===== src/rtl/msk_ctrl_pkg.sv =====
// Package: msk_ctrl_pkg
// Shared types and defaults for the MSK burst transmit controller.
//   tx_state_t     - burst sequencer states
//   DEF_*          - default framing and timing parameters
//   burst_cycles() - total tx_en cycles of one burst for a given configuration
package msk_ctrl_pkg;

    typedef enum logic [2:0] {
        IDLE,
        PREAMBLE,
        SYNC,
        PAYLOAD,
        TAIL
    } tx_state_t;

    localparam int         DEF_SPS              = 20;     // 200 MHz / 10 Mb/s
    localparam int         DEF_PREAMBLE_BYTES   = 2;
    localparam logic [7:0] DEF_PREAMBLE_PATTERN = 8'hAA;
    localparam logic [7:0] DEF_SYNC_WORD        = 8'h1A;
    localparam int         DEF_TAIL_CYCLES      = 100;

    // Clocks of tx_en for one burst: every framed byte lasts 8*sps clocks,
    // followed by the forced-zero tail.
    function automatic int burst_cycles(input int preamble_bytes, input int len,
                                        input int sps, input int tail_cycles);
        return (preamble_bytes + 1 + len) * 8 * sps + tail_cycles;
    endfunction

endpackage


===== src/rtl/msk_bit_timer.sv =====
// Module: msk_bit_timer
// Bit/byte timing for the serializer: sps_cnt runs 0..SPS-1, bit_idx runs 7..0.
// Ports:
//   clk, reset  - clock and synchronous active-high reset
//   clr         - return counters to the start of a byte (sps_cnt=0, bit_idx=7)
//   en          - advance the counters
//   bit_tick    - last clock of the current bit
//   byte_tick   - last clock of the current byte (bit_tick on bit_idx 0)
module msk_bit_timer
    import msk_ctrl_pkg::*;
#(
    parameter int SPS = DEF_SPS
) (
    input  logic clk,
    input  logic reset,
    input  logic clr,
    input  logic en,
    output logic bit_tick,
    output logic byte_tick
);

    localparam logic [7:0] SPS_LAST = 8'(SPS - 1);

    logic [7:0] sps_cnt_reg;
    logic [2:0] bit_idx_reg;

    assign bit_tick  = en && (sps_cnt_reg == SPS_LAST);
    assign byte_tick = bit_tick && (bit_idx_reg == 3'd0);

    always_ff @(posedge clk) begin
        if (reset || clr) begin
            sps_cnt_reg <= 8'd0;
            bit_idx_reg <= 3'd7;
        end else if (en) begin
            if (sps_cnt_reg == SPS_LAST) begin
                sps_cnt_reg <= 8'd0;
                // 3-bit wrap takes bit_idx from 0 back to 7 at the byte boundary
                bit_idx_reg <= bit_idx_reg - 3'd1;
            end else begin
                sps_cnt_reg <= sps_cnt_reg + 8'd1;
            end
        end
    end

endmodule


===== src/rtl/msk_tx_burst_ctrl.sv =====
// Module: msk_tx_burst_ctrl
// Burst sequencer feeding the MSK modulator's serial data input. A burst is
// preamble bytes, one sync byte, len payload bytes (MSB first, SPS clocks per
// bit) and TAIL_CYCLES clocks of forced-zero data.
// Ports:
//   clk, reset  - clock and synchronous active-high reset
//   start, len  - burst request and payload length, sampled only in IDLE
//   byte_data, byte_valid, byte_ready - payload byte stream (valid/ready)
//   data_out    - registered serial bit to the modulator
//   tx_en       - high from the first preamble bit to the end of the tail
//   busy        - state is not IDLE
//   done        - one-cycle pulse when the burst ends
//   underrun    - one-cycle pulse when a payload byte was missing at its boundary
module msk_tx_burst_ctrl
    import msk_ctrl_pkg::*;
#(
    parameter int         SPS              = DEF_SPS,
    parameter int         PREAMBLE_BYTES   = DEF_PREAMBLE_BYTES,
    parameter logic [7:0] PREAMBLE_PATTERN = DEF_PREAMBLE_PATTERN,
    parameter logic [7:0] SYNC_WORD        = DEF_SYNC_WORD,
    parameter int         TAIL_CYCLES      = DEF_TAIL_CYCLES
) (
    input  logic       clk,
    input  logic       reset,
    input  logic       start,
    input  logic [7:0] len,
    input  logic [7:0] byte_data,
    input  logic       byte_valid,
    output logic       byte_ready,
    output logic       data_out,
    output logic       tx_en,
    output logic       busy,
    output logic       done,
    output logic       underrun
);

    localparam logic [7:0]  PRE_LAST  = 8'(PREAMBLE_BYTES - 1);
    localparam logic [15:0] TAIL_LAST = 16'(TAIL_CYCLES - 1);

    tx_state_t   state_reg;
    logic [7:0]  shift_reg;
    logic [7:0]  len_reg;
    logic [7:0]  fetched_reg;
    logic [7:0]  byte_cnt_reg;   // preamble byte index, or payload bytes loaded
    logic [7:0]  hold_reg;
    logic        hold_v_reg;
    logic [7:0]  skip_reg;       // late bytes still owed for underrun slots
    logic [15:0] tail_cnt_reg;
    logic        data_out_reg;
    logic        tx_en_reg;
    logic        busy_reg;
    logic        done_reg;
    logic        underrun_reg;

    logic        bit_tick;
    logic        byte_tick;
    logic        timer_en;
    logic        timer_clr;
    logic        handshake;
    logic        payload_boundary;
    logic        direct_taken;
    logic        skip_inc;
    logic        skip_dec;
    logic [7:0]  pay_byte;
    logic        pay_from_hold;
    logic        pay_direct;
    logic        pay_underrun;

    assign data_out = data_out_reg;
    assign tx_en    = tx_en_reg;
    assign busy     = busy_reg;
    assign done     = done_reg;
    assign underrun = underrun_reg;

    // Purely from registered state, so there is no path from byte_valid.
    assign byte_ready = ((state_reg == SYNC) || (state_reg == PAYLOAD))
                        && !hold_v_reg && (fetched_reg < len_reg);
    assign handshake  = byte_valid && byte_ready;

    assign timer_en  = (state_reg == PREAMBLE) || (state_reg == SYNC) || (state_reg == PAYLOAD);
    assign timer_clr = (state_reg == IDLE);

    msk_bit_timer #(
        .SPS(SPS)
    ) u_bit_timer (
        .clk      (clk),
        .reset    (reset),
        .clr      (timer_clr),
        .en       (timer_en),
        .bit_tick (bit_tick),
        .byte_tick(byte_tick)
    );

    // Edge at which the next byte to shift out is a payload byte.
    assign payload_boundary = byte_tick &&
        (((state_reg == SYNC) && (len_reg != 8'd0)) ||
         ((state_reg == PAYLOAD) && (byte_cnt_reg != len_reg)));

    // Source of the payload byte loaded at a boundary. A handshake while late
    // bytes are still owed belongs to an earlier slot, so it is not used here.
    always_comb begin
        pay_byte      = 8'h00;
        pay_from_hold = 1'b0;
        pay_direct    = 1'b0;
        pay_underrun  = 1'b0;
        if (hold_v_reg) begin
            pay_byte      = hold_reg;
            pay_from_hold = 1'b1;
        end else if (handshake && (skip_reg == 8'd0)) begin
            pay_byte   = byte_data;
            pay_direct = 1'b1;
        end else begin
            pay_underrun = 1'b1;
        end
    end

    assign direct_taken = payload_boundary && pay_direct;
    assign skip_inc     = payload_boundary && pay_underrun;
    assign skip_dec     = handshake && !direct_taken && (skip_reg != 8'd0);

    always_ff @(posedge clk) begin
        if (reset) begin
            state_reg    <= IDLE;
            shift_reg    <= 8'h00;
            len_reg      <= 8'd0;
            fetched_reg  <= 8'd0;
            byte_cnt_reg <= 8'd0;
            hold_reg     <= 8'h00;
            hold_v_reg   <= 1'b0;
            skip_reg     <= 8'd0;
            tail_cnt_reg <= 16'd0;
            data_out_reg <= 1'b0;
            tx_en_reg    <= 1'b0;
            busy_reg     <= 1'b0;
            done_reg     <= 1'b0;
            underrun_reg <= 1'b0;
        end else begin
            done_reg     <= 1'b0;
            underrun_reg <= 1'b0;

            // Fetch side: every transfer counts, whether kept or discarded.
            if (handshake) begin
                fetched_reg <= fetched_reg + 8'd1;
            end
            if (payload_boundary && pay_from_hold) begin
                hold_v_reg <= 1'b0;
            end
            if (handshake && !direct_taken && (skip_reg == 8'd0)) begin
                hold_reg   <= byte_data;
                hold_v_reg <= 1'b1;
            end
            if (skip_inc && !skip_dec) begin
                skip_reg <= skip_reg + 8'd1;
            end else if (skip_dec && !skip_inc) begin
                skip_reg <= skip_reg - 8'd1;
            end

            unique case (state_reg)
                IDLE: begin
                    data_out_reg <= 1'b0;
                    tx_en_reg    <= 1'b0;
                    busy_reg     <= 1'b0;
                    if (start) begin
                        len_reg      <= len;
                        fetched_reg  <= 8'd0;
                        byte_cnt_reg <= 8'd0;
                        hold_v_reg   <= 1'b0;
                        skip_reg     <= 8'd0;
                        tx_en_reg    <= 1'b1;
                        busy_reg     <= 1'b1;
                        if (PREAMBLE_BYTES == 0) begin
                            state_reg    <= SYNC;
                            shift_reg    <= SYNC_WORD;
                            data_out_reg <= SYNC_WORD[7];
                        end else begin
                            state_reg    <= PREAMBLE;
                            shift_reg    <= PREAMBLE_PATTERN;
                            data_out_reg <= PREAMBLE_PATTERN[7];
                        end
                    end
                end

                PREAMBLE: begin
                    if (byte_tick) begin
                        if (byte_cnt_reg == PRE_LAST) begin
                            state_reg    <= SYNC;
                            byte_cnt_reg <= 8'd0;
                            shift_reg    <= SYNC_WORD;
                            data_out_reg <= SYNC_WORD[7];
                        end else begin
                            byte_cnt_reg <= byte_cnt_reg + 8'd1;
                            shift_reg    <= PREAMBLE_PATTERN;
                            data_out_reg <= PREAMBLE_PATTERN[7];
                        end
                    end else if (bit_tick) begin
                        shift_reg    <= {shift_reg[6:0], 1'b0};
                        data_out_reg <= shift_reg[6];
                    end
                end

                SYNC: begin
                    if (byte_tick) begin
                        if (len_reg == 8'd0) begin
                            state_reg    <= TAIL;
                            tail_cnt_reg <= 16'd0;
                            data_out_reg <= 1'b0;
                        end else begin
                            state_reg    <= PAYLOAD;
                            byte_cnt_reg <= 8'd1;
                            shift_reg    <= pay_byte;
                            data_out_reg <= pay_byte[7];
                            underrun_reg <= pay_underrun;
                        end
                    end else if (bit_tick) begin
                        shift_reg    <= {shift_reg[6:0], 1'b0};
                        data_out_reg <= shift_reg[6];
                    end
                end

                PAYLOAD: begin
                    if (byte_tick) begin
                        if (byte_cnt_reg == len_reg) begin
                            state_reg    <= TAIL;
                            tail_cnt_reg <= 16'd0;
                            data_out_reg <= 1'b0;
                        end else begin
                            byte_cnt_reg <= byte_cnt_reg + 8'd1;
                            shift_reg    <= pay_byte;
                            data_out_reg <= pay_byte[7];
                            underrun_reg <= pay_underrun;
                        end
                    end else if (bit_tick) begin
                        shift_reg    <= {shift_reg[6:0], 1'b0};
                        data_out_reg <= shift_reg[6];
                    end
                end

                TAIL: begin
                    data_out_reg <= 1'b0;
                    if (tail_cnt_reg == TAIL_LAST) begin
                        state_reg <= IDLE;
                        tx_en_reg <= 1'b0;
                        busy_reg  <= 1'b0;
                        done_reg  <= 1'b1;
                    end else begin
                        tail_cnt_reg <= tail_cnt_reg + 16'd1;
                    end
                end

                default: begin
                    state_reg    <= IDLE;
                    data_out_reg <= 1'b0;
                    tx_en_reg    <= 1'b0;
                    busy_reg     <= 1'b0;
                end
            endcase
        end
    end

endmodule


===== config.mk =====
export PLATFORM = asap7
export DESIGN_NAME = msk_tx_burst_ctrl
export DESIGN_NICKNAME = d
export VERILOG_FILES = /design/src/rtl/msk_ctrl_pkg.sv /design/src/rtl/msk_bit_timer.sv /design/src/rtl/msk_tx_burst_ctrl.sv
export SDC_FILE = /design/constraint.sdc
export NUM_CORES = 1
export LEC_CHECK = 0
export ABC_AREA = 1
export BUFFER_PORTS_ARGS = -buffer_cell BUFx2_ASAP7_75t_R
export CORE_MARGIN = 2.5
export CORE_UTILIZATION = 62
export CORNER = BC
export DETAILED_ROUTE_END_ITERATION = 6
export MAX_ROUTING_LAYER = M5
export PLACE_DENSITY = 0.84
export SETUP_SLACK_MARGIN = 20.0
export SKIP_LAST_GASP = 1
export SLEW_MARGIN = 40
export SYNTH_ARGS = -nofsm -noshare
export SYNTH_HDL_FRONTEND = slang
export SYNTH_SLANG_ARGS = --single-unit

===== constraint.sdc =====
# times in ps, capacitances in fF
create_clock -name clk -period 340 [get_ports clk]
set_clock_uncertainty 15 [all_clocks]
set_input_delay 51 -clock clk [delete_from_list [all_inputs] [get_ports clk]]
set_output_delay 51 -clock clk [all_outputs]
set_load 1 [all_outputs]

# After elaboration in Yosys (flattened, before gate mapping)
# Index checks and enable logic that the tools add are counted.
[totals] reg_bits=83 in_bits=20 output_inout_bits=6 word_cells=158
[op_classes] add_sub_neg=7 n_lt_le_gt_ge=1 n_eq_ne=22 n_mux=68 n_bitwise=2 n_reduce_logical=43
[ops] operator="two-way mux 8 bit" n=25
[ops] operator="two-way mux 16 bit" n=5
[ops] operator="case mux 8 bit (4 select lines)" n=2
[ops] operator="case mux 16 bit (3 select lines)" n=1
[ops] operator="adder 8 x 1 -> 8 bit (second input constant)" n=4
[ops] operator="two-way mux 3 bit" n=8
[ops] operator="two-way mux 1 bit" n=23
[ops] operator="logical AND 1 bit" n=17
[ops] operator="adder 16 x 1 -> 16 bit (second input constant)" n=1
[ops] operator="equality test 16 x 7 -> 1 bit (second input constant)" n=1
[ops] operator="zero test 8 bit" n=2
[ops] operator="!= test 2 bit (second input constant)" n=8
[ops] operator="nonzero test 8 bit" n=2
[ops] operator="case mux 3 bit (5 select lines)" n=1
[ops] operator="AND reduction 7 bit" n=2
[ops] operator="equality test 8 x 1 -> 1 bit (second input constant)" n=1
[ops] operator="equality test 8 x 5 -> 1 bit (second input constant)" n=1
[ops] operator="equality test 8 bit" n=1
[ops] operator="less-than comparator 8 bit" n=1
[ops] operator="!= test 8 bit" n=1
[ops] operator="subtractor 8 x 1 -> 8 bit (second input constant)" n=1
[ops] operator="equality test 3 x 2 -> 1 bit (second input constant)" n=2
[ops] operator="zero test 3 bit" n=2
[ops] operator="!= test 2 x 1 -> 1 bit (second input constant)" n=3
[ops] operator="17 further kinds" n=28

# Longest topological paths before layout
# Gate-level depths: netlist (run 1).
[depth] word_depth=17 mapped_depth=14 ltp_nobuf=13

# By module
# From an unflattened synthesis (run 1), not the netlist that was laid out.
[unflattened] hier_cells=636 hier_area_um2=78.776
[by_module_without_submodules] mod="msk_tx_burst_ctrl" n_inst=1 cells_each=567 area_each_um2=69.051 seq_area_each_um2=20.704
[by_module_without_submodules] mod="msk_bit_timer" n_inst=1 cells_each=69 area_each_um2=9.725 seq_area_each_um2=3.208

# Worst setup path after synthesis (run 1)
# No wires, ideal clock.
[synth_path] path_type="reg2reg" from="register len_reg[3]" to="register fetched_reg[6]" setup_time_ps=15.4 arrival_ps=244.5 required_time_ps=309.6 path_slack_ps=65.1 path_stages_with_launch=13 path_buffers=0 synth_period_minus_slack_ps=274.9 path_cell_list="DFFHQNx1 INVx1 NAND2x1 AOI21x1 OAI21x1 AOI211x1 NAND3x1 NOR2x2 NAND2x2 NOR2x2 NAND2x2 NAND2x1 NOR2x2"
[synth_between] elab_chain_cells=6
[synth_lines] element="start: declaration" line_no="msk_tx_burst_ctrl.sv:42" rtl="logic [7:0] len_reg;"
[synth_lines] element="start signal: assignment" line_no="msk_tx_burst_ctrl.sv:164" rtl="len_reg <= len;"
[synth_lines] element="less-than comparator 8 bit (*)" line_no="msk_tx_burst_ctrl.sv:77" rtl="&& !hold_v_reg && (fetched_reg < len_reg);"
[synth_lines] element="logical AND 1 bit (*)" line_no="msk_tx_burst_ctrl.sv:77"
[synth_lines] element="logical AND 1 bit (*)" line_no="msk_tx_burst_ctrl.sv:78" rtl="assign handshake = byte_valid && byte_ready;"
[synth_lines] element="two-way mux 8 bit (*)" line_no="msk_tx_burst_ctrl.sv:142" rtl="if (handshake) begin"
[synth_lines] element="two-way mux 8 bit" line_no="msk_tx_burst_ctrl.sv:163" rtl="if (start) begin"
[synth_lines] element="two-way mux 8 bit (*)" line_no="msk_tx_burst_ctrl.sv:158" rtl="unique case (state_reg)"
[synth_lines] element="end signal: assignment" line_no="msk_tx_burst_ctrl.sv:143" rtl="fetched_reg <= fetched_reg + 8'd1;"
[synth_lines] element="end: declaration" line_no="msk_tx_burst_ctrl.sv:43" rtl="logic [7:0] fetched_reg;"
# Every way passes the cells marked *; elsewhere a longest branch is shown, timed or not.
# A chain may end at the register's enable or synchronous reset.

# Final worst setup path (run 1)
[layout_path] from="register len_reg[7]" to="register skip_reg[5]"
[layout_between] elab_chain_cells=15 elab_cells_between_ends=27 cone_classes="1 x order compare; 1 x eq/ne; 8 x mux; 17 x reduce/logical"
[layout_lines] element="less-than comparator 8 bit" line_no="msk_tx_burst_ctrl.sv:77"
[layout_lines] element="logical AND 1 bit" line_no="msk_tx_burst_ctrl.sv:77"
[layout_lines] element="logical AND 1 bit" line_no="msk_tx_burst_ctrl.sv:78"
[layout_lines] element="logical AND 1 bit" line_no="msk_tx_burst_ctrl.sv:109" rtl="end else if (handshake && (skip_reg == 8'd0)) begin"
[layout_lines] element="two-way mux 1 bit" line_no="msk_tx_burst_ctrl.sv:109"
[layout_lines] element="two-way mux 1 bit" line_no="msk_tx_burst_ctrl.sv:106" rtl="if (hold_v_reg) begin"
[layout_lines] element="logical AND 1 bit" line_no="msk_tx_burst_ctrl.sv:117" rtl="assign direct_taken = payload_boundary && pay_direct;"
[layout_lines] element="zero test 1 bit" line_no="msk_tx_burst_ctrl.sv:119" rtl="assign skip_dec = handshake && !direct_taken && (skip_reg != 8'd0);"
[layout_lines] element="logical AND 1 bit (2 in series)" line_no="msk_tx_burst_ctrl.sv:119"
[layout_lines] element="logical AND 1 bit or zero test 1 bit (tied branches)" line_no="msk_tx_burst_ctrl.sv:154, msk_tx_burst_ctrl.sv:152"
[layout_lines] element="two-way mux 8 bit or logical AND 1 bit (tied branches)" line_no="msk_tx_burst_ctrl.sv:154, msk_tx_burst_ctrl.sv:152"
[layout_lines] element="two-way mux 8 bit (*)" line_no="msk_tx_burst_ctrl.sv:152" rtl="if (skip_inc && !skip_dec) begin"
[layout_lines] element="two-way mux 8 bit" line_no="msk_tx_burst_ctrl.sv:163"
[layout_lines] element="two-way mux 8 bit (*)" line_no="msk_tx_burst_ctrl.sv:158"
[layout_lines] element="end signal: assignment" line_no="msk_tx_burst_ctrl.sv:153" rtl="skip_reg <= skip_reg + 8'd1;"
[layout_lines] element="end signal: assignment" line_no="msk_tx_burst_ctrl.sv:155" rtl="skip_reg <= skip_reg - 8'd1;"
[layout_lines] element="end: declaration" line_no="msk_tx_burst_ctrl.sv:47" rtl="logic [7:0] skip_reg;"
# Marks and branches as above.

==> key figures, run 1 <==
Floorplan
  • Placeable core region: 124 um2
  • Count of boundary I/O pins: 26
  • Total Die Area: 265 um2
  • Effective utilization at floorplan: 63.5%
  • Standard-cell row count: 41
  • Die height: approximately 16 um
  • Die X: 16.3 um

Drt
  • Routed wire length per instance: 1.78 um
  • Detail Route Antenna Nets: 0
  • Number of DRC violations after detailed routing: 0
  • Number of optimization iterations in the first detailed-route pass: 3
  • Wire length after detailed routing: 1.37 mm
  • Number of DRC markers in iteration 0: approximately 110
  • Vias: 5236
  • Detail-routed via count per cell: 6.81

Clock network
  • H-Tree Level Count: 3
  • Worst-path clk slew: between 15 and 20 ps
  • Clock buffer count from CTS: 9
  • Maximum count of clock buffers along a single path: 2
  • Worst skew pair latency: 49 ps
  • Number of clock sinks seen by CTS: slightly above 80
  • Clock tree from TritonCTS: built
  • CTS Root Cell: BUFx4

Yosys
  • Synthesized net count: 680
  • Number of distinct library cells after synthesis: 38
  • Mapped Avg Cell Area: 0.120 um2
  • Main synth FF type: DFFHQNx1
  • Post-Synthesis Cell Area: 78.9 um2
  • Flop and latch count out of synthesis: 82
  • Share of synthesized flip-flops with an asynchronous set or reset: 0%
  • Number of instances in the synthesized netlist: 660
  • Proportion of synthesized chip area in sequential cells: 30.3%
  • Yosys warnings: 1

Setup path
  • Endpoint arrival time on the critical path: 331 ps
  • Data required time of the worst path: roughly 370 ps
  • Cell at the slowest stage of the critical path: DFFHQNx1
  • Worst Setup Start Kind: flip-flop
  • Maximum fanout encountered on the critical timing path: 10
  • Nature of the critical path endpoint: flip-flop
  • CP max stage delay: between 60 and 70 ps
  • Crit path kind: reg -> reg
  • Cells traversed along the worst timing path: XNOR2x1 > NAND2x1 > NOR2x2 > AOI211x1 > AOI21x1 > NAND3x2 > NOR2x1 > NOR2x1 > AND2x2 > NOR2x2
  • Delay-heaviest family, CP: simple AND/OR/NAND/NOR gates
  • Count of buffer and inverter cells on the critical path: 0

Job
  • # Max-Cap Violations: 0

Power and ir drop
  • Maximum ir drop on the vdd rail: 0.00774 V
  • Pwr dens: around 14000 nW/um2
  • Static Leakage: 52.9 nW

Cells and area
  • Filler Cell Count: about 620
  • Final cell utilization of the core: 67.2%
  • Number of inserted diodes: 0
  • Area growth from synthesis to layout: 5.93%
  • Area of the multi-input gates: between 40 and 50 um2
  • Number of flip-flops in the largest register: 16
  • Final #Nets: between 700 and 800
  • Share of cells above drive strength 1: 27.7%
  • Area taken by flip-flops and latches: 24.0 um2

Global routing
  • Global-route usage over all layers: 8.45%
  • Maximum number of pins on one net before global-route repair: 25
  • Overflow left after global routing: 0
  • Global-route wire length before repair: 2.31 mm
  • Vias in the first global route: 5071

STA
  • Crit path time final: just over 300 ps
  • Actual transition at the worst max-transition pin: 106 ps
  • Worst-case headroom to the max-slew limit: between 60% and 70%
  • Highest achievable clock rate: roughly 3.3 GHz
  • Final cycle utilization of the critical path: roughly nine tenths
  • RSZ-0062 raised after global routing: false
  • Final setup TNS: 0 ps
  • Number of setup violations in the final report: 0
  • Count of endpoints failing hold in the final timing report: 0
  • Number of pins exceeding their max-slew limit in the final report: 0

Min path
  • Worst min-delay path class: in -> reg

Place
  • Final weighted congestion of routability-driven global placement: 0.644
  • Count of port buffers added during placement: 25
  • Total half-perimeter wirelength after legalization and detailed placement: 1.07 mm

Status
  • Result of the run: finished clean
==> worst register-to-register path: cells and delay by family, from the launching register on <==
family	cells	stage delay [ps]
xor+xnor	1	23
compound gates	2	93
simple gates	7	102
flops	1	64
==> Yosys cell counts (4+ instances only) <==
library cell	n	area (um2)
XOR2x2	20	3.21
AND2x2	26	2.27
INVx2	6	0.350
OAI21x1	21	2.45
BUFx6f	6	0.875
NAND3x1	12	1.92
XNOR2x1	4	0.700
INVx1	87	3.81
BUFx2	14	1.02
NOR3x1	7	1.12
OR2x2	5	0.437
AOI21x1	40	4.67
NAND2x1	80	7.00
OR3x1	5	0.437
AO21x1	31	2.71
AND4x1	8	0.816
NOR2x1	70	6.12
DFFHQNx1	82	23.9
OA211x2	8	0.933
OA21x2	50	5.10
NOR2x2	10	1.46
NAND2x2	4	0.583
AOI211x1	4	0.700
AND3x1	36	3.15
==> report_power, final <==
group | internal, mW | switching (mW) | total, mW
clock network | 0.119 | 0.134 | 0.252
logic | 0.204 | 0.273 | 0.476
registers | 0.430 | 0.0495 | 0.479
total | 0.752 | 0.456 | 1.21
==> stage by stage <==
step | instances | setup slack (ps) | power, mW | hold WS (ps) | instance area [um2]
2_1_floorplan | 660 | 65.1 | 0.933 | 22.6 | 78.9
3_3_place_gp | 749 | 31.8 | 0.960 | 23.5 | 81.4
3_5_place_dp | 749 | 26.4 | 0.967 | 24.0 | 81.4
4_1_cts | 765 | 28.5 | 1.21 | 0.0787 | 83.3
5_1_grt | 769 | 20.2 | 1.25 | 2.10 | 83.6
6_report | 769 | 34.7 | 1.21 | 5.21 | 83.6
==> layout by cell type (no fill, tap or decap), drive strengths merged <==
cell type,count
AND5,3
AND3,36
AO221,1
XNOR2,7
NOR3,7
AO21,31
AND4,8
OR3,5
OA21,50
AND2,27
OA211,8
BUF,46
OR2,5
AO32,2
XOR2,22
NAND3,13
AOI21,40
OAI22,1
AO22,3
INV,100
DFFHQN,82
NAND2,84
OR5,1
AOI211,4
NOR2,80
OAI21,21
==> path summary, 6_finish.rpt <==
kind / depth (start not counted) / to / startpoint / slack (ps)
min: 2 / len_reg[6] / len[6] / 5
max reg2reg: 10 / skip_reg[5] / len_reg[7] / 35
max: 10 / skip_reg[5] / len_reg[7] / 35
min reg2reg: 1 / hold_reg[6] / hold_reg[6] / 24
==> repair_timing <==
action,CTS,global route
setup buffers,0,1
resized for setup,0,3
endpoints found under the setup margin,0,7
endpoints found under the hold margin,1,3
hold buffers,1,3
==> logic make-up after synthesis <==
kind of cell	synth area share, %
flip-flops	30.3
XOR/XNOR	6.00
AO/OA/AOI/OAI	22.2
buffers and inverters	8.31
AND/OR/NAND/NOR	33.2
==> layer usage <==
layer	wire [um]	global-route usage (%)	part of all wire, %	vias up
M2	545	14.6	40	2827
M5	32	1.75	2.3	0
M4	96	1.62	7.0	28
M1	-	-	-	2171
M3	691	13.3	51	210
M7	0	-	0	-
M6	0	-	0	0
==> final cells by class <==
class                      instances  share of cell area, %
sequential                        82                   28.7
inverter                          97                   5.34
tap                               82                   2.86
clock buffer                      12                   1.85
clock inverter                     3                  0.296
multi-input combinational        459                   58.0
timing repair buffer              34                   3.05
(Power assumes the default switching activity.)
==> inputs of run 2 (changes only) <==
- HOLD_SLACK_MARGIN: unset -> 15.0
==> run 2 against run 1 <==
Effect of this change:
- worst setup slack better by 0.25 ps
- critical endpoint is now tail_cnt_reg[14]
- critical path depth is 1 higher
- largest power group is now combinational cells
- fmax hardly changed
- critical path type unchanged
- combinational power is 1% higher
==> key figures, run 2 (synthesis results as in run 1) <==
Power and ir drop
  • Pwr dens: 14300 nW/um2 (-1.3%)
  • Maximum ir drop on the vdd rail: 0.00775 V (about the same)
  • Clock network fraction of design power: 20.8% (about the same)
  • Design internal power: 756 uW (+0.50%)
  • Power share of the sequential group: 39.5% (-0.2 points)
  • Static Leakage: 53.8 nW (+1.6%)
  • Switching component of the power: 458 uW (+0.37%)
  • Fraction of power spent switching nets: 37.7% (about the same)
  • Portion of total power attributed to combinational logic: 39.7% (+0.3 points)

Min path
  • Hold Crit Endpoint: hold_reg[2]
  • Critical hold path startpoint: byte_data[2]
  • Number of stages on the worst hold path: 3 (+1)
  • Worst min-delay path class: in -> reg

Floorplan
  • Effective utilization at floorplan: 63.5% (unchanged)
  • Die height: 16.3 um (unchanged)
  • Standard-cell row count: 41 (unchanged)
  • Count of boundary I/O pins: 26 (unchanged)
  • Placeable core region: 124 um2 (unchanged)
  • Total Die Area: 265 um2 (unchanged)
  • Die X: 16.3 um (unchanged)

STA
  • Actual transition at the worst max-transition pin: 105 ps (-1.06 ps)
  • Final setup TNS: 0 ps (unchanged)
  • Final cycle utilization of the critical path: 89.7% (about the same)
  • Crit path time final: 305 ps (-0.253 ps)
  • Count of endpoints failing hold in the final timing report: 0 (unchanged)
  • Number of pins exceeding their max-slew limit in the final report: 0 (unchanged)
  • Worst-case headroom to the max-slew limit: 67.1% (+0.33 points)
  • RSZ-0062 raised after global routing: false
  • Highest achievable clock rate: 3.28 GHz (about the same)
  • Number of setup violations in the final report: 0 (unchanged)

Clock network
  • H-Tree Level Count: 3 (unchanged)
  • Clock buffer count from CTS: 9 (unchanged)
  • Number of clock sinks seen by CTS: 82 (unchanged)
  • Worst-path clk slew: 19 ps (about the same)
  • Clock tree from TritonCTS: built
  • CTS Root Cell: BUFx4
  • Worst skew pair latency: 49 ps (about the same)
  • Maximum count of clock buffers along a single path: 2 (unchanged)

Global routing
  • Overflow left after global routing: 0 (unchanged)
  • Maximum number of pins on one net before global-route repair: 25 (unchanged)
  • Global-route wire length before repair: 2.34 mm (+1.4%)
  • Global-route usage over all layers: 8.55% (+0.10 points)
  • Vias in the first global route: 5150 (+1.6%)

Setup path
  • Reg2Reg Depth: 11 (+1)
  • Worst Setup Start Kind: flip-flop
  • Data required time of the worst path: 365 ps (about the same)
  • Endpoint arrival time on the critical path: 330 ps (about the same)
  • Worst R2R Setup Slack: 35 ps (about the same)
  • Worst flop-to-flop path startpoint: state_reg[1]
  • Maximum fanout encountered on the critical timing path: 14 (+4)
  • Endpoint of the worst-slack reg-to-reg timing path: tail_cnt_reg[14]
  • Crit path kind: reg -> reg
  • Nature of the critical path endpoint: flip-flop

Cells and area
  • Final std cell area, no fill: 85.1 um2 (+1.7%)
  • Filler Cell Count: 614 (-1.4%)
  • Final #Nets: 723 (+2.8%)
  • Share of cells above drive strength 1: 29.7% (+2.0 points)
  • Area growth from synthesis to layout: 7.78%
  • Most used cells in the layout excluding fill and tap cells: INVx1, NAND2x1, DFFHQNx1
  • Commonest non-fill, non-tap cell in the layout: INVx1
  • Number of flip-flops in the largest register: 16 (unchanged)
  • Number of inserted diodes: 0 (unchanged)

Drt
  • Routed length on M2: 537 um (-1.5%)
  • Wire length on M4: 110 um (+15%)
  • Vias: 5365 (+2.5%)
  • Detail-routed via count per cell: 6.80 (-0.13%)
  • Detail Route Antenna Nets: 0 (unchanged)
  • Routed wire length per instance: 1.76 um (-0.89%)
  • Number of optimization iterations in the first detailed-route pass: 4 (+1)
  • Number of DRC markers in iteration 0: 92 (-13%)
  • Wire length after detailed routing: 1.39 mm (+1.7%)
  • Number of DRC violations after detailed routing: 0 (unchanged)
  • Length of routed M3 wiring: 709 um (+2.6%)

Place
  • Final weighted congestion of routability-driven global placement: 0.644 (unchanged)
  • Area post-placement: 81.4 um2 (unchanged)
  • Total half-perimeter wirelength after legalization and detailed placement: 1.07 mm (unchanged)
  • Count of port buffers added during placement: 25 (unchanged)

Job
  • # Max-Cap Violations: 0 (unchanged)

Status
  • Result of the run: finished clean
run 2: cell count changes in the layout (fill, tap and decap cells not counted), sizes merged:
cell,previous run,this run
BUF,46,66
run 2: per-stage QoR:
step | util (%) | worst slack [ps] | power, mW | hold slack, ps | std cells
floorplan | - | 65.1 | 0.933 | 22.6 | 660
detailed placement | 65.5 | 26.4 | 0.967 | 24.0 | 749
CTS | 68.1 | 28.5 | 1.21 | 16.2 | 784
global placement | 65.5 | 31.8 | 0.960 | 23.5 | 749
finish | 68.4 | 35.0 | 1.21 | 21.1 | 789
global route | 68.4 | 20.2 | 1.25 | 18.4 | 789
run 2: routing by layer:
metal | GRT usage (%) | vias up | share of wire (%)
M7 | - | - | 0
M6 | - | 0 | 0
M5 | 1.75 | 0 | 2.2
M4 | 1.62 | 30 | 7.9
M3 | 13.6 | 229 | 51
M2 | 14.7 | 2896 | 39
M1 | - | 2210 | -
run 2: how the worst max path moves through the flow:
stage / start / end / slack (ps)
4_1_cts: state_reg[2] / tail_cnt_reg[12] / 28
2_1_floorplan: len_reg[3] / fetched_reg[6] / 65
3_3_place_gp: state_reg[2] / tail_cnt_reg[14] / 32
3_5_place_dp: state_reg[2] / tail_cnt_reg[14] / 26
6_report: state_reg[1] / tail_cnt_reg[14] / 35
5_1_grt: state_reg[1] / tail_cnt_reg[14] / 20
run 2: power groups by stage:
| stage | clock [mW] | combinational, mW | sequential [mW] |
|---|---|---|---|
| final | 0.253 | 0.482 | 0.480 |
| after CTS | 0.253 | 0.480 | 0.478 |
| after global routing | 0.265 | 0.505 | 0.482 |
| after floorplan | 0 | 0.463 | 0.470 |
| after global placement | 0 | 0.468 | 0.492 |
| after detailed placement | 0 | 0.474 | 0.493 |
run 2: layout make-up:
type                    count  area (um2)  share of cell area [%]
multi-input cells         459        48.4                    57.0
flip-flops and latches     82        24.0                    28.2
inverters                  97        4.46                    5.25
repair buffers             54        4.01                    4.71
well taps                  82        2.39                    2.81
clock buffers              12        1.55                    1.82
clock inverters             3       0.248                   0.291
run 2: repair_timing:
action | CTS | global route
endpoints found under the setup margin | 0 | 7
hold buffers | 20 | 4
setup buffers | 0 | 1
resized for setup | 0 | 3
endpoints found under the hold margin | 16 | 4
run 2: worst max-delay path, cell delays in order (launching register included):
cell and delay [ps]:
DFFHQNx2 59, AND2x4 24, NOR2x2 18, INVx3 12, NOR2x2 20, NAND2x2 18, NOR2x2 16, AND2x2 21
OA21x2 38, INVx3 21, OA21x2 22, NOR2x1 7
==> inputs of run 3 (changes only) <==
- CORE_MARGIN: 2.5 -> 2
==> run 3 against run 2 <==
Effect of this change:
- utilization increased by 0.060 points
- worst setup slack got worse by 1.8 ps
- sequential power decreased by 1%
- fmax decreased by 0.60%
- clock power decreased by 8%
- cell area decreased by 0.39%
- die area decreased by 12%
- register-to-register slack got worse by 2 ps
- combinational power increased by 1%
- clock-buffer cell count increased by 3
- via count increased by 1.3%
- global-route usage increased by 1.2 points
==> key figures, run 3 (synthesis results as in run 1) <==
Cells and area
  • Final cell count without fillers: 787 (-0.25%)
  • Area growth from synthesis to layout: 7.35%
  • Commonest non-fill, non-tap cell in the layout: INVx1
  • Filler Cell Count: 615 (+0.16%)
  • Share of cells above drive strength 1: 29.4% (-0.34 points)
  • Number of flip-flops in the largest register: 16 (unchanged)
  • Number of inserted diodes: 0 (unchanged)
  • Final cell utilization of the core: 68.5% (about the same)
  • Most used cells in the layout excluding fill and tap cells: INVx1, NAND2x1, DFFHQNx1
  • Final #Nets: 720 (-0.41%)

Drt
  • Detail-routed via count per cell: 6.90 (+1.5%)
  • Number of DRC violations after detailed routing: 0 (unchanged)
  • Routed wire length per instance: 1.75 um (-0.40%)
  • Wire length on M4: 97 um (-12%)
  • Routed length on M2: 545 um (+1.5%)
  • Highest metal layer with signal wires: M5
  • Length of routed M3 wiring: 697 um (-1.7%)
  • Number of DRC markers in iteration 0: 127 (+38%)
  • Vias: 5434 (+1.3%)
  • Wire length after detailed routing: 1.38 mm (-0.65%)
  • Detail Route Antenna Nets: 0 (unchanged)
  • Number of optimization iterations in the first detailed-route pass: 2 (-2)

Min path
  • Worst min-delay path class: in -> reg

STA
  • Number of pins exceeding their max-slew limit in the final report: 0 (unchanged)
  • Final setup TNS: 0 ps (unchanged)
  • RSZ-0062 raised after global routing: false
  • Actual transition at the worst max-transition pin: 114 ps (+8.78 ps)
  • Highest achievable clock rate: 3.26 GHz (-0.60%)
  • Minimum setup slack in the final design: 33.1 ps (-1.85 ps)
  • Crit path time final: 307 ps (+1.85 ps)
  • Number of setup violations in the final report: 0 (unchanged)
  • Worst-case headroom to the max-slew limit: 64.3% (-2.7 points)
  • Final cycle utilization of the critical path: 90.3% (+0.54 points)
  • Count of endpoints failing hold in the final timing report: 0 (unchanged)

Setup path
  • Maximum fanout encountered on the critical timing path: 14 (unchanged)
  • Cell at the slowest stage of the critical path: DFFHQNx2
  • Nature of the critical path endpoint: flip-flop
  • Worst Setup Start Kind: flip-flop
  • Data required time of the worst path: 363 ps (-2 ps)
  • Crit path kind: reg -> reg
  • Endpoint arrival time on the critical path: 330 ps (about the same)
  • CP max stage delay: 57 ps (-2 ps)
  • Count of buffer and inverter cells on the critical path: 2 (unchanged)
  • Delay-heaviest family, CP: simple AND/OR/NAND/NOR gates
  • Cells traversed along the worst timing path: AND2x4 > NOR2x2 > INVx3 > NOR2x2 > NAND2x2 > NOR2x2 > AND2x2 > OA21x2 > INVx3 > NOR2x1 > AOI21x1
  • Cell repeated most along the worst path: NOR2x2

Power and ir drop
  • Clock network fraction of design power: 19.5% (-1.3 points)
  • Fraction of power spent switching nets: 37.5% (-0.18 points)
  • Maximum ir drop on the vdd rail: 0.00734 V (-5.2%)
  • Power share of the sequential group: 39.6% (about the same)
  • Switching component of the power: 450 uW (-1.7%)
  • Design internal power: 749 uW (-0.93%)
  • Portion of total power attributed to combinational logic: 40.8% (+1.1 points)
  • Overall power of the completed layout: 1.20 mW (-1.2%)
  • Static Leakage: 53.6 nW (-0.38%)
  • Pwr dens: 14200 nW/um2 (-0.83%)

Job
  • # Max-Cap Violations: 0 (unchanged)

Place
  • Total half-perimeter wirelength after legalization and detailed placement: 1.05 mm (-2.4%)
  • Number of placed instances, taps included: 749 (unchanged)
  • Final weighted congestion of routability-driven global placement: 0.623 (-3.2%)
  • Count of port buffers added during placement: 25 (unchanged)
  • Pre-CTS setup slack: 26.7 ps (+0.308 ps)

Clock network
  • Maximum count of clock buffers along a single path: 2 (unchanged)
  • Number of clock sinks seen by CTS: 82 (unchanged)
  • Clock tree from TritonCTS: built
  • Worst-path clk slew: 18 ps (about the same)
  • CTS Root Cell: BUFx4
  • H-Tree Level Count: 3 (unchanged)
  • Clock buffer count from CTS: 9 (unchanged)
  • Worst skew pair latency: 49 ps (about the same)

Floorplan
  • Placeable core region: 124 um2 (-0.48%)
  • Total Die Area: 234 um2 (-12%)
  • Standard-cell row count: 41 (unchanged)
  • Effective utilization at floorplan: 63.8% (+0.31 points)
  • Die height: 15.3 um (-6.1%)
  • Die X: 15.3 um (-6.1%)
  • Count of boundary I/O pins: 26 (unchanged)

Global routing
  • Global-route wire length before repair: 2.29 mm (-1.9%)
  • Maximum number of pins on one net before global-route repair: 33 (+32%)
  • Global-route usage over all layers: 9.71% (+1.2 points)
  • Vias in the first global route: 5159 (+0.17%)
  • Overflow left after global routing: 0 (unchanged)

Status
  • Result of the run: finished clean
==> run 3: cell type report <==
cell class | count | area [um2] | area share, %
Clock buffer | 15 | 1.60 | 1.89
Clock inverter | 1 | 0.0729 | 0.0860
Inverter | 97 | 4.46 | 5.27
Multi-Input combinational cell | 459 | 48.4 | 57.2
Sequential cell | 82 | 23.9 | 28.3
Tap cell | 82 | 2.39 | 2.82
Timing Repair Buffer | 51 | 3.81 | 4.49
==> run 3: metrics by stage <==
step           cell area [um2]  hold WS (ps)
3_5_place_dp              81.4          23.8
5_1_grt                   84.7          15.8
2_1_floorplan             78.9          22.6
3_3_place_gp              81.4          23.4
6_report                  84.7          17.6
4_1_cts                   84.5          16.1
==> run 3: path summary, 6_finish.rpt <==
| kind | start | endpoint | slack (ps) | depth (start not counted) |
|---|---|---|---|---|
| hold / removal | len[4] | len_reg[4] | 18 | 3 |
| setup / recovery | state_reg[1] | tail_cnt_reg[15] | 33 | 11 |
| hold reg to reg | hold_reg[6] | hold_reg[6] | 24 | 1 |
| setup reg to reg | state_reg[1] | tail_cnt_reg[15] | 33 | 11 |
==> run 3: power groups by stage <==
stage,Clock [mW],Sequential [mW],Combinational (mW)
after CTS,0.237,0.475,0.488
after floorplan,0,0.470,0.463
after global routing,0.247,0.478,0.511
final,0.234,0.475,0.489
after global placement,0,0.489,0.476
after detailed placement,0,0.489,0.481
==> run 3: tightest hold or removal path, stage by stage <==
cell and delay, ps:
BUFx2 10, BUFx2 12, OA211x2 21
==> run 3: repair_timing <==
action,CTS,global route
hold buffers,20,0
endpoints found under the hold margin,16,0
setup endpoints to repair,0,7
resized for setup,0,2
setup buffers,0,2
==> run 3: metal layers <==
layer	global-route usage, %	vias up
M7	-	-
M1	-	2205
M5	2.51	0
M4	1.61	28
M6	-	0
M2	16.3	2966
M3	15.6	235
